`src/rtl/interrupt_controller.sv`:
```
// Interrupt front end for the CPU control FSM: synchronises and edge-detects the raw lines,
// keeps masked pending bits and presents one fixed-priority one-hot request through the handshake.
module interrupt_controller #(
    parameter int INTERRUPT_WIDTH = 4
) (
    input  logic                       clk,
    input  logic                       rst,
    input  logic [INTERRUPT_WIDTH-1:0] irq_in,
    input  logic                       mask_write,
    input  logic [INTERRUPT_WIDTH-1:0] mask_data,
    input  logic                       clear_write,
    input  logic [INTERRUPT_WIDTH-1:0] clear_data,
    input  logic                       save_state,
    input  logic                       restore_state,
    output logic [INTERRUPT_WIDTH-1:0] interrupt,
    output logic [INTERRUPT_WIDTH-1:0] pending,
    output logic [INTERRUPT_WIDTH-1:0] mask,
    output logic                       in_service
);

    typedef logic [INTERRUPT_WIDTH-1:0] vec_t;

    vec_t s0_q, s0_d;
    vec_t s1_q, s1_d;
    vec_t h_q, h_d;
    vec_t pending_q, pending_d;
    vec_t mask_q, mask_d;
    vec_t interrupt_q, interrupt_d;
    vec_t active_q, active_d;
    logic in_service_q, in_service_d;

    vec_t irq_edge;
    vec_t clear_sel;
    vec_t candidate;
    vec_t select;
    logic save_accept;
    logic restore_accept;

    // NOTE: every variable assigned in an always_comb gets a default first, so no path can infer a latch.
    always_comb begin
        restore_accept = restore_state & in_service_q;
        save_accept    = save_state & ~restore_state & ~in_service_q & (interrupt_q != '0);

        irq_edge  = s1_q & ~h_q;
        clear_sel = (clear_write ? clear_data : '0) | (save_accept ? interrupt_q : '0);

        candidate = pending_q & mask_q;
        // Isolate the lowest set bit: lowest index wins.
        select    = candidate & (~candidate + vec_t'(1));
    end

    always_comb begin
        s0_d         = irq_in;
        s1_d         = s0_q;
        h_d          = s1_q;
        pending_d    = irq_edge | (pending_q & ~clear_sel);
        mask_d       = mask_write ? mask_data : mask_q;
        interrupt_d  = select;
        active_d     = active_q;
        in_service_d = in_service_q;

        if (restore_accept) begin
            interrupt_d  = '0;
            active_d     = '0;
            in_service_d = 1'b0;
        end else if (in_service_q) begin
            interrupt_d = active_q;
        end else if (interrupt_q != '0) begin
            // A presented request stays frozen; on acceptance it becomes the active one.
            interrupt_d = interrupt_q;
            if (save_accept) begin
                active_d     = interrupt_q;
                in_service_d = 1'b1;
            end
        end
    end

    // NOTE: sequential state is updated with non-blocking assignments only, so all flops sample pre-edge values.
    always_ff @(posedge clk) begin
        if (rst) begin
            s0_q         <= '0;
            s1_q         <= '0;
            h_q          <= '0;
            pending_q    <= '0;
            mask_q       <= '1;
            interrupt_q  <= '0;
            active_q     <= '0;
            in_service_q <= 1'b0;
        end else begin
            s0_q         <= s0_d;
            s1_q         <= s1_d;
            h_q          <= h_d;
            pending_q    <= pending_d;
            mask_q       <= mask_d;
            interrupt_q  <= interrupt_d;
            active_q     <= active_d;
            in_service_q <= in_service_d;
        end
    end

    assign interrupt  = interrupt_q;
    assign pending    = pending_q;
    assign mask       = mask_q;
    assign in_service = in_service_q;

endmodule

```
`config.mk`:
```
export PLATFORM = asap7
export DESIGN_NAME = interrupt_controller
export DESIGN_NICKNAME = d
export VERILOG_FILES = /design/src/rtl/interrupt_controller.sv
export SDC_FILE = /design/constraint.sdc
export NUM_CORES = 1
export LEC_CHECK = 0
export BUFFER_PORTS_ARGS = -buffer_cell BUFx2_ASAP7_75t_R
export CORE_MARGIN = 0.75
export CORE_UTILIZATION = 40
export CORNER = BC
export DETAILED_ROUTE_END_ITERATION = 8
export MAX_ROUTING_LAYER = M5
export PLACE_DENSITY = 0.63
export SLEW_MARGIN = 20
export SYNTH_ARGS = -nofsm -noshare
export SYNTH_HDL_FRONTEND = slang
export SYNTH_SLANG_ARGS = --single-unit
```
`constraint.sdc`:
```
# times in ps, capacitances in fF
create_clock -name clk -period 180 [get_ports clk]
set_input_delay 9 -clock clk [delete_from_list [all_inputs] [get_ports clk]]
set_output_delay 9 -clock clk [all_outputs]
set_load 5 [all_outputs]
```
# Word level (Yosys, flattened, before mapping)

Index checks and enable logic that the tools add are counted.

Register bits after elaboration: 29
Input bits: 18
Output and inout bits: 13
Word-level logic and storage cells: 35

Add/sub/neg operators: 1
Equality and inequality tests: 1
Muxes and demuxes: 7
Bitwise operators: 15
Reduce and logical (&&, ||, !) cells: 3

Operators by type and width:

| operator                                      | count |
|---|---|
| AND 4 bit                                     | 4 |
| 2-to-1 mux 4 bit                              | 4 |
| NOT 4 bit                                     | 3 |
| OR 4 bit                                      | 2 |
| adder 4 x 1 -> 4 bit (second input constant)  | 1 |
| AND 1 bit                                     | 4 |
| nonzero test 4 bit                            | 1 |
| 2-to-1 mux 1 bit                              | 3 |
| AND reduction 3 bit                           | 1 |
| inequality test 2 bit (second input constant) | 1 |
| NOT 1 bit                                     | 2 |
| OR reduction 2 bit                            | 1 |

# Longest topological paths before layout

Gate-level depths: netlist (run 1).

Depth after elaboration: 9
Mapped depth: 6
Depth with buffers taken out: 4

# Least setup slack after synthesis (run 1)

No wires, ideal clock.

Path kind: reg-to-reg
From: register in_service_q (netlist: in_service)
To: register interrupt_q[2] (netlist: interrupt[2])
Library setup time: 15.1 ps
Arrival time: 129.2 ps
Data required time: 164.9 ps
Slack: 35.8 ps
Cell stages (with the launch flop): 5
Path buffers: 0
Clock period less this slack: 144.2 ps
Cell sequence: DFFHQNx1 -> OA21x2 -> OA21x2 -> AND4x1 -> OA21x2

Word-level cells in the longest chain between the ends: 2
Elaborated cells on any way between the ends: 4
Those cells by class: eq/ne (1); mux (1); bitwise (1); reduce/logical (1)

RTL lines:

| item                                | line | source |
|---|---|---|
| start: declaration                  | 30   | `logic in_service_q, in_service_d;` |
| start signal: assignment            | 97   | `in_service_q <= in_service_d;` |
| AND 1 bit                           | 41   | `restore_accept = restore_state & in_service_q;` |
| OR reduction 2 bit (no source line) | -    |  |
| end signal: assignment              | 95   | `interrupt_q <= interrupt_d;` |
| end: declaration                    | 28   | `vec_t interrupt_q, interrupt_d;` |

Parallel ways exist; a longest one is shown, timed or not.
A chain may end at the register's enable or synchronous reset.

# Worst setup path after layout (run 1)

From: register in_service_q (netlist: in_service)
To: register active_q[2]

Word-level cells in the longest chain between the ends: 4
Elaborated cells on any way between the ends: 6
Those cells by class: bitwise (4); reduce/logical (2)

RTL lines:

| item                                 | line | source |
|---|---|---|
| NOT 1 bit (no source line)           | -    |  |
| AND 1 bit (2 in series)              | 42   | `save_accept = save_state & ~restore_state & ~in_service_q & (interrupt_q != '0);` |
| AND reduction 3 bit (no source line) | -    |  |
| end signal: assignment               | 96   | `active_q <= active_d;` |
| end: declaration                     | 29   | `vec_t active_q, active_d;` |

Parallel ways exist; a longest one is shown, timed or not.

==> key figures, run 1 <==
Power
  – Overall power: 544 µW
  – Pwr per Cell Area: around 24000 nW/µm²
  – Maximum VDD drop: 3970 µV
  – Switching share of total power: a little under 30%
  – Net Sw Power: 158 µW
  – Int Power: between 300 and 400 µW
  – P_leak: 0.0137 µW
  – Clock share of power: 24.9%
  – Sequential Power Share: around half
  – Gate power share: 24.4%

Logic synthesis
  – Top-area cell type share of the netlist area: 49.2%
  – Yosys reg bits: 29
  – Most instantiated library cell after synthesis: DFFHQNx1
  – Post-synth top cells: DFFHQNx1 (29), INVx1 (20), AO21x1 (12)
  – Top FF cell, synth: DFFHQNx1
  – Asr flop ratio synth: 0%
  – Largest family of logic cells by synthesized area: simple AND/OR/NAND/NOR gates
  – Simple-gate share of the synthesized area: between 20% and 30%
  – Sequential area share after synthesis: 49.2%
  – Yosys warnings: 1
  – Area leader, netlist: DFFHQNx1
  – Post-Syn Area: 17.2 µm²
  – Syn nets: 145
  – Post-synthesis compound-gate area fraction: roughly 18%
  – Cells after Synth: 127
  – Mapped Avg Cell Area: ~0.14 µm²
  – XOR/XNOR Fraction of Synth Area: 0%
  – Adder-Cell Fraction of Synth Area: 0%
  – Yosys cell types: 24
  – Leading post-synthesis cells by cell area: DFFHQNx1 (49%), AO21x1 (6.1%), INVx1 (5.1%)

Final layout
  – # fillers: 226
  – Final Util: approximately 53%
  – Antenna diodes: 0
  – Nets: 198
  – Syn-to-layout area delta: 30.4%
  – Share of post-route cells with drive strength above 1: about 50%
  – Fin area: 22.4 µm²

CTS
  – Sinks on Clock Net: 29
  – CTS H-tree depth: 2
  – CTS resizes: 0
  – Postcts setup bufs: 0
  – Clk Latency, worst-skew pair: 35 ps
  – TritonCTS Buffers: 5
  – CTS tree: built
  – Clock-pin slew on the worst setup and hold paths: 19 ps
  – Max Buffers Root-to-Sink: 2
  – Clk root buf: BUFx2

Critical path
  – Worst EP required: between 200 and 250 ps
  – Max FO, Critical Path: 12
  – Worst Reg-to-Reg Cells: 4
  – Worst EP arrival: 178 ps
  – Critical path class: flop to flop
  – Crit start category: flop
  – Setup crit end kind: flop
  – Worst r2r src: in_service$_SDFF_PP0_
  – CP startpoint: in_service$_SDFF_PP0_

GRT
  – GRT Residual Overflow: 0
  – Global-route wire length before repair: 524 µm
  – Vias in the first global route: 1282
  – Pin count of the biggest net entering global routing: 13
  – M4 GRT Util: 3.15%
  – Gr busiest metal: M3
  – GRT Util Overall: a little over 8%
  – M3 Track Usage GR: 13.1%
  – M2 layer usage reported by global route: 12.1%

Placed design
  – Routability cong.: approximately 0.57
  – Count of buffers from port buffering: 30
  – HPWL after DPL: roughly 230 µm
  – Placed inst area: ~21 µm²

Routing
  – WL/cell: 1.29 µm
  – DR DRC count: 0
  – ANT nets after route: 0
  – Vias/cell: between 5 and 6
  – Via count: 1193
  – M4 WL: ~21 µm
  – Drt pass-1 iters: 4
  – Drt first-iter violations: 10
  – Final wirelength: 295 µm
  – M2 WL: roughly 110 µm
  – M3 WL: between 100 and 150 µm

Die
  – Ports: 31
  – Core box area: 42.3 µm²
  – Chip width: 8.06 µm
  – Initial Util: 40.6%
  – Die area: 64.9 µm²
  – FP Rows: 24
  – Die height: 8.06 µm

STA
  – Relative slew margins: between 80% and 90%
  – Worst Skew: 2.51 ps
  – Hold slack: 3.33 ps
  – Unrepaired setup endpoints after global routing: no
  – Max Freq: 6670 MHz
  – Final Hold Fails: 0
  – Worst slew pin tran: 43.8 ps
  – Min cycle time layout: approximately 150 ps
  – Final setup violation count: 0
  – Final period util: 83.3%
  – Max-slew violation count: 0
  – Final setup TNS: 0 ps

Job
  – Max-cap violations: 0

Outcome
  – Status: complete, no violations

Hold path
  – Hold_sp: mask_data[1]
  – Hold path depth: 3
  – Worst hold-check path type: input port to flop
==> through the flow <==
stage,worst slack [ps],std cells
final,30.1,228
after global routing,27.1,228
after CTS,30.7,226
after detailed placement,28.4,203
after global placement,30.5,203
after floorplan,35.8,127
==> routing by layer <==
layer | part of all wire (%) | vias to the layer above
M7 | 0 | -
M6 | 0 | 0
M5 | 4.7 | 0
M4 | 7.1 | 22
M3 | 49 | 60
M2 | 38 | 598
M1 | - | 513
==> cells in the final DEF, fill, tap and decap left out <==
cell type and count:
AND2x2 6, AND2x4 4, AND3x1 1, AND4x1 5
AND4x2 2, AO21x1 12, AO22x1 1, AOI211x1 4
AOI21x1 1, BUFx2 54, BUFx3 2, BUFx4f 1
DFFHQNx1 29, INVx1 20, INVx2 1, INVx4 1
NAND2x1 6, NOR2x1 10, OA211x2 1, OA21x2 8
OAI21x1 1, OR2x2 7, OR3x1 1, OR4x1 1
OR4x2 1
==> kinds of logic (layout without fill, tap and decap cells) <==
kind of cell,after synthesis,after routing
AOI/OAI and AO/OA,28,28
buffers and inverters,26,79
DFF,29,29
and+or+nand+nor,44,44
==> worst paths after layout <==
check / slack, ps / endpoint
worst min-delay path: 3 / mask[1]$_SDFFE_PP1P_
worst max register to register: 30 / active_q[2]$_SDFFE_PP0P_
worst min register to register: 33 / h_d[0]$_SDFF_PP0_
worst max-delay path: 30 / active_q[2]$_SDFFE_PP0P_
==> layout make-up <==
type / instances / area (µm²) / share of cell area [%]
Timing Repair Buffer: 50 / 3.67 / 16.4
Tap cell: 48 / 1.40 / 6.25
Multi-Input combinational cell: 72 / 7.30 / 32.6
Inverter: 22 / 1.02 / 4.55
Clock buffer: 7 / 0.554 / 2.47
Sequential cell: 29 / 8.46 / 37.7
==> flip-flops by register name, indices dropped and copies added, names as in the netlist <==
signal	flops
h_q	4
interrupt	4
s0_q	4
h_d	4
mask	4
pending	4
active_q	4
in_service	1
==> power by group through the flow <==
stage	combinational, µW	sequential (µW)	clock [µW]
CTS	132	276	138
global placement	124	285	0
detailed placement	125	285	0
global route	140	277	147
finish	133	276	135
floorplan	98.4	284	0
==> critical path: stages (launching register included) <==
cell and delay (ps):
DFFHQNx1 56, BUFx3 29, AND4x1 28, AO21x1 15, AND2x4 14
==> repair_timing <==
action | CTS | global route
hold endpoints to repair | 16 | 3
endpoints found under the setup margin | 0 | 0
hold buffers | 16 | 2
Note: power is estimated with default switching activity, not from simulation.
==> run 2: changes to the inputs <==
==> constraint.sdc (replaced) <==
# times in ps, capacitances in fF
create_clock -name clk -period 160 [get_ports clk]
set_input_delay 8 -clock clk [delete_from_list [all_inputs] [get_ports clk]]
set_output_delay 8 -clock clk [all_outputs]
set_load 5 [all_outputs]
==> run 2 against run 1 <==
Sequential share of layout area down 0.36 points; register-to-register slack got worse by 16 ps; global-route usage about the same; clock-buffer cell count is the same; die area stayed put; worst setup slack worse by 16 ps; clock power is 13% higher; worst hold slack got worse by 2.6 ps; combinational power increased by 17%; critical path depth grew 1; critical path type unchanged; critical endpoint unchanged.
==> key figures, run 2 (synthesized netlist as in run 1, its figures left out) <==
Die
  – Ports: 31
  – Die height: 8.06 µm
  – Initial Util: ~41%
  – FP Rows: 24
  – Chip width: 8.06 µm
  – Die area: 64.9 µm²
  – Core box area: between 40 and 50 µm²

Power
  – P_leak: roughly 0.014 µW
  – Maximum VDD drop: 4640 µV
  – Overall power: 615 µW
  – Pwr per Cell Area: roughly 27000 nW/µm²

Critical path
  – Setup crit end kind: flop
  – R2r endpoint: active_q[2]$_SDFFE_PP0P_
  – Worst EP arrival: 179 ps
  – Max FO, Critical Path: 14
  – Critical path class: flop to flop
  – Reg2Reg Setup Slack: 14 ps
  – Worst EP required: just under 200 ps
  – Worst r2r src: in_service$_SDFF_PP0_
  – Worst Reg-to-Reg Cells: 5
  – Crit start category: flop

GRT
  – Vias in the first global route: 1325
  – M2 layer usage reported by global route: between 10% and 20%
  – M4 GRT Util: between 2 and 2.5%
  – GRT Residual Overflow: 0
  – Pin count of the biggest net entering global routing: 15
  – Global-route wire length before repair: 529 µm
  – Gr busiest metal: M3
  – M3 Track Usage GR: 13.1%
  – GRT Util Overall: under 10%

Routing
  – Vias/cell: between 5 and 6
  – Drt pass-1 iters: 2
  – Drt first-iter violations: 18
  – DR DRC count: 0
  – Via count: around 1200
  – ANT nets after route: 0
  – Final wirelength: 292 µm
  – WL/cell: 1.27 µm

STA
  – Final Hold Fails: 0
  – Relative slew margins: 85.9%
  – Min cycle time layout: 146 ps
  – Final setup violation count: 0
  – Worst Skew: ~2.7 ps
  – Final period util: 91.4%
  – Max-slew violation count: 0
  – Worst slew pin tran: 45.1 ps
  – Unrepaired setup endpoints after global routing: no
  – Max Freq: 6840 MHz
  – Final setup TNS: 0 ps

Hold path
  – Hold_sp: clear_write
  – Hold path depth: 3
  – Worst hold-check path type: input port to flop
  – Hold EP: pending[3]$_SDFF_PP0_

Final layout
  – Antenna diodes: 0
  – Commonest non-fill, non-tap cell in the layout: BUFx2
  – Most frequent cells in the layout: BUFx2 (55), DFFHQNx1 (29), INVx1 (20)
  – Share of post-route cells with drive strength above 1: 49.5%
  – # fillers: 227
  – Fin area: 22.6 µm²
  – Syn-to-layout area delta: 31.6%
  – Nets: 200

Job
  – Max-cap violations: 0

CTS
  – Max Buffers Root-to-Sink: 2
  – Clock-pin slew on the worst setup and hold paths: 20 ps
  – CTS tree: built
  – Clk root buf: BUFx2
  – Postcts setup bufs: 0
  – Sinks on Clock Net: 29
  – Clk Latency, worst-skew pair: 35 ps
  – CTS H-tree depth: 2
  – TritonCTS Buffers: 5

Placed design
  – Count of buffers from port buffering: 30
  – Routability cong.: 0.581
  – HPWL after DPL: roughly 230 µm
  – Placed inst area: about 21 µm²

Outcome
  – Status: complete, no violations
run 2: changes by cell type in the layout (fill, tap and decap cells not counted), sizes merged:
cell,delta
BUF,+2
run 2: timing repair:
item                                   in CTS  in global routing
endpoints found under the hold margin      17                  0
hold buffers                               19                  0
resized for setup                           0                  0
run 2: area by class of cell:
type / instances / area (µm²) / area share (%)
Sequential cell: 29 / 8.46 / 37.4
Multi-Input combinational cell: 72 / 7.30 / 32.3
Clock buffer: 7 / 0.554 / 2.45
Tap cell: 48 / 1.40 / 6.19
Timing Repair Buffer: 52 / 3.89 / 17.2
Inverter: 22 / 1.02 / 4.51
run 2: how the worst max path moves through the flow:
| stage | slack, ps | start | cells after the start | to |
|---|---|---|---|---|
| floorplan | 16 | in_service$_SDFF_PP0_ | 4 | interrupt[2]$_SDFFE_PP0P_ |
| global placement | 16 | interrupt[0]$_SDFFE_PP0P_ | 4 | interrupt[2]$_SDFFE_PP0P_ |
| detailed placement | 14 | in_service$_SDFF_PP0_ | 5 | in_service$_SDFF_PP0_ |
| CTS | 15 | in_service$_SDFF_PP0_ | 5 | active_q[2]$_SDFFE_PP0P_ |
| global route | 10 | in_service$_SDFF_PP0_ | 5 | active_q[2]$_SDFFE_PP0P_ |
| finish | 14 | in_service$_SDFF_PP0_ | 5 | active_q[2]$_SDFFE_PP0P_ |
run 2: power breakdown:
part / internal (µW) / switching [µW]
logic: 76.4 / 78.9
registers: 296 / 11.9
clock network: 64.9 / 87.3
total: 437 / 178
run 2: routing by layer:
layer  wire length [µm]  up-vias
M2                  113      569
M5                   15        0
M4                   19       23
M3                  143       57
M1                    -      517
M7                    0        -
M6                    0        0
run 2: stage by stage:
stage | setup WS, ps | hold slack, ps | instances | utilization, %
floorplan | 15.8 | 10.2 | 127 | -
global placement | 15.7 | 21.9 | 204 | 48.9
detailed placement | 14.0 | 21.8 | 204 | 48.9
CTS | 15.1 | 0.830 | 230 | 53.4
global route | 10.0 | 0.848 | 230 | 53.4
finish | 13.8 | 0.745 | 230 | 53.4
run 2: critical path, cell delays in order, from the launching register on:
cell and delay, ps:
DFFHQNx1 46, BUFx6f 21, INVx4 7, OR4x2 34, AO21x1 19, AND2x4 13
==> run 3: changes to the inputs <==
--- a/config.mk
+++ b/config.mk
@@ -5,6 +5,7 @@
 export SDC_FILE = /design/constraint.sdc
 export NUM_CORES = 1
 export LEC_CHECK = 0
+export ABC_AREA = 1
 export BUFFER_PORTS_ARGS = -buffer_cell BUFx2_ASAP7_75t_R
 export CORE_MARGIN = 0.75
 export CORE_UTILIZATION = 40
==> run 3 against run 2 <==
Die area is 4.4% higher; synthesized area up 5.4%; design area increased by 8.6%; maximum frequency increased by 0.39%; worst setup slack better by 0.57 ps; power rose by 14%; non-clock buffer count increased by 15; clock power about the same.
==> key figures, run 3 <==
GRT
  – GRT Residual Overflow: 0
  – Vias in the first global route: between 1000 and 1500
  – Pin count of the biggest net entering global routing: 17
  – Global-route wire length before repair: 556 µm
  – GRT Util Overall: around 8.6%

Final layout
  – Commonest non-fill, non-tap cell in the layout: BUFx2
  – Syn-to-layout area delta: 35.6%
  – Share of post-route cells with drive strength above 1: 48.0%
  – Nets: approximately 220
  – Antenna diodes: 0
  – Fin area: 24.6 µm²
  – Most frequent cells in the layout: BUFx2 (69), DFFHQNx1 (28), INVx1 (19)
  – # fillers: 243

Die
  – Chip width: 8.23 µm
  – FP Rows: 24
  – Die height: approximately 8 µm
  – Ports: 31
  – Initial Util: about two fifths
  – Die area: between 60 and 70 µm²
  – Core box area: between 40 and 50 µm²

STA
  – Min cycle time layout: approximately 150 ps
  – Unrepaired setup endpoints after global routing: no
  – Final Hold Fails: 0
  – Max Freq: 6870 MHz
  – Setup WS post-layout: between 10 and 15 ps
  – Max-slew violation count: 0
  – Relative slew margins: 85.7%
  – Final setup violation count: 0
  – Worst slew pin tran: 45.8 ps
  – Final setup TNS: 0 ps
  – Worst Skew: 2.42 ps
  – Final period util: 91.0%

Placed design
  – HPWL after DPL: ~240 µm
  – Routability cong.: 0.560
  – Placed inst area: 21.5 µm²
  – Dpl ws: 20.0 ps
  – Count of buffers from port buffering: 30

Critical path
  – Max FO, Critical Path: 6
  – Crit start category: flop
  – Reg2Reg Setup Slack: 27 ps
  – Setup crit end kind: output pin
  – Worst EP required: 152 ps
  – Worst EP arrival: 138 ps
  – Critical path class: flop to output pin

Logic synthesis
  – Area leader, netlist: DFFHQNx1
  – XOR/XNOR Fraction of Synth Area: 0%
  – Post-Syn Area: roughly 18 µm²
  – Mapped Avg Cell Area: around 0.14 µm²
  – Top-area cell type share of the netlist area: 46.7%
  – Yosys cell types: 20
  – Asr flop ratio synth: 0%
  – Cells after Synth: 130
  – Most instantiated library cell after synthesis: DFFHQNx1
  – Post-synthesis compound-gate area fraction: 23.5%
  – Largest family of logic cells by synthesized area: compound AO/OA/AOI/OAI gates
  – Adder-Cell Fraction of Synth Area: 0%
  – Top FF cell, synth: DFFHQNx1
  – Syn nets: 148
  – Yosys reg bits: 29
  – Simple-gate share of the synthesized area: 21.6%
  – Post-synth top cells: DFFHQNx1 (29), INVx1 (19), NOR2x1 (13)
  – Leading post-synthesis cells by cell area: DFFHQNx1 (47%), AOI21x1 (7.7%), OAI21x1 (7.1%)
  – Sequential area share after synthesis: between 40% and 50%
  – Yosys warnings: 1

Outcome
  – Status: complete, no violations

Routing
  – ANT nets after route: 0
  – DR DRC count: 0
  – Final wirelength: 318 µm
  – WL/cell: 1.28 µm
  – Drt pass-1 iters: 2
  – Via count: 1262
  – Vias/cell: 5.09
  – Drt first-iter violations: 4

Job
  – Max-cap violations: 0

Hold path
  – Worst hold-check path type: input port to flop

CTS
  – Clk root buf: BUFx2
  – Sinks on Clock Net: 29
  – Clk Latency, worst-skew pair: 35 ps
  – CTS H-tree depth: 2
  – TritonCTS Buffers: 5
  – CTS tree: built
  – Clock-pin slew on the worst setup and hold paths: 19 ps
  – Max Buffers Root-to-Sink: 2

Power
  – Pwr per Cell Area: 28400 nW/µm²
  – Maximum VDD drop: approximately 4400 µV
  – P_leak: between 0.01 and 0.015 µW
-- run 3: through the flow --
stage	total power [µW]	hold WS, ps	cells	utilization [%]
global route	722	1.53	248	56.7
detailed placement	535	22.0	207	49.6
finish	699	2.96	248	56.7
floorplan	497	10.2	130	-
CTS	703	2.63	248	56.7
global placement	534	21.8	207	49.6
-- run 3: where the power goes --
part	leakage (µW)	internal [µW]	total, µW	switching (µW)
clock network	0.000348	64.9	153	88.2
registers	0.00467	303	321	17.7
logic	0.00909	90.5	225	135
-- run 3: worst max-delay path: stages (launching register included) --
cell      delay, ps
DFFHQNx2         44
BUFx3            19
INVx1            15
BUFx2            23
-- run 3: kinds of logic after synthesis --
kind of cell           count (synthesis)
AND/OR/NAND/NOR                       39
AO/OA/AOI/OAI                         36
flip-flops                            29
buffers and inverters                 26
-- run 3: routing by layer --
metal / routed length, µm / GRT usage (%)
M5: 17 / 2.85
M3: 160 / 13.6
M7: 0 / -
M6: 0 / -
M2: 122 / 12.7
M4: 18 / 2.95
-- run 3: final timing paths --
path / startpoint / to / cells after the start
hold reg to reg: s0_q[1]$_SDFF_PP0_ / h_d[1]$_SDFF_PP0_ / 1
setup reg to reg: interrupt[0]$_SDFFE_PP0P_ / in_service$_SDFF_PP0_ / 4
hold / removal: clear_write / pending[3]$_SDFF_PP0_ / 3
setup / recovery: in_service$_SDFF_PP0_ / in_service / 3
-- run 3: repair_timing --
item / CTS / global route
setup endpoints to repair: 1 / 0
gates resized for setup: 1 / 0
endpoints found under the hold margin: 12 / 0
hold buffers: 33 / 0
setup buffers: 1 / 0
-- run 3: final cells by class --
type	instances	area, µm²	share of cell area [%]
well taps	48	1.40	5.69
repair buffers	67	4.94	20.1
inverters	22	1.05	4.27
flip-flops and latches	29	8.47	34.5
multi-input cells	75	8.16	33.2
clock buffers	7	0.554	2.25
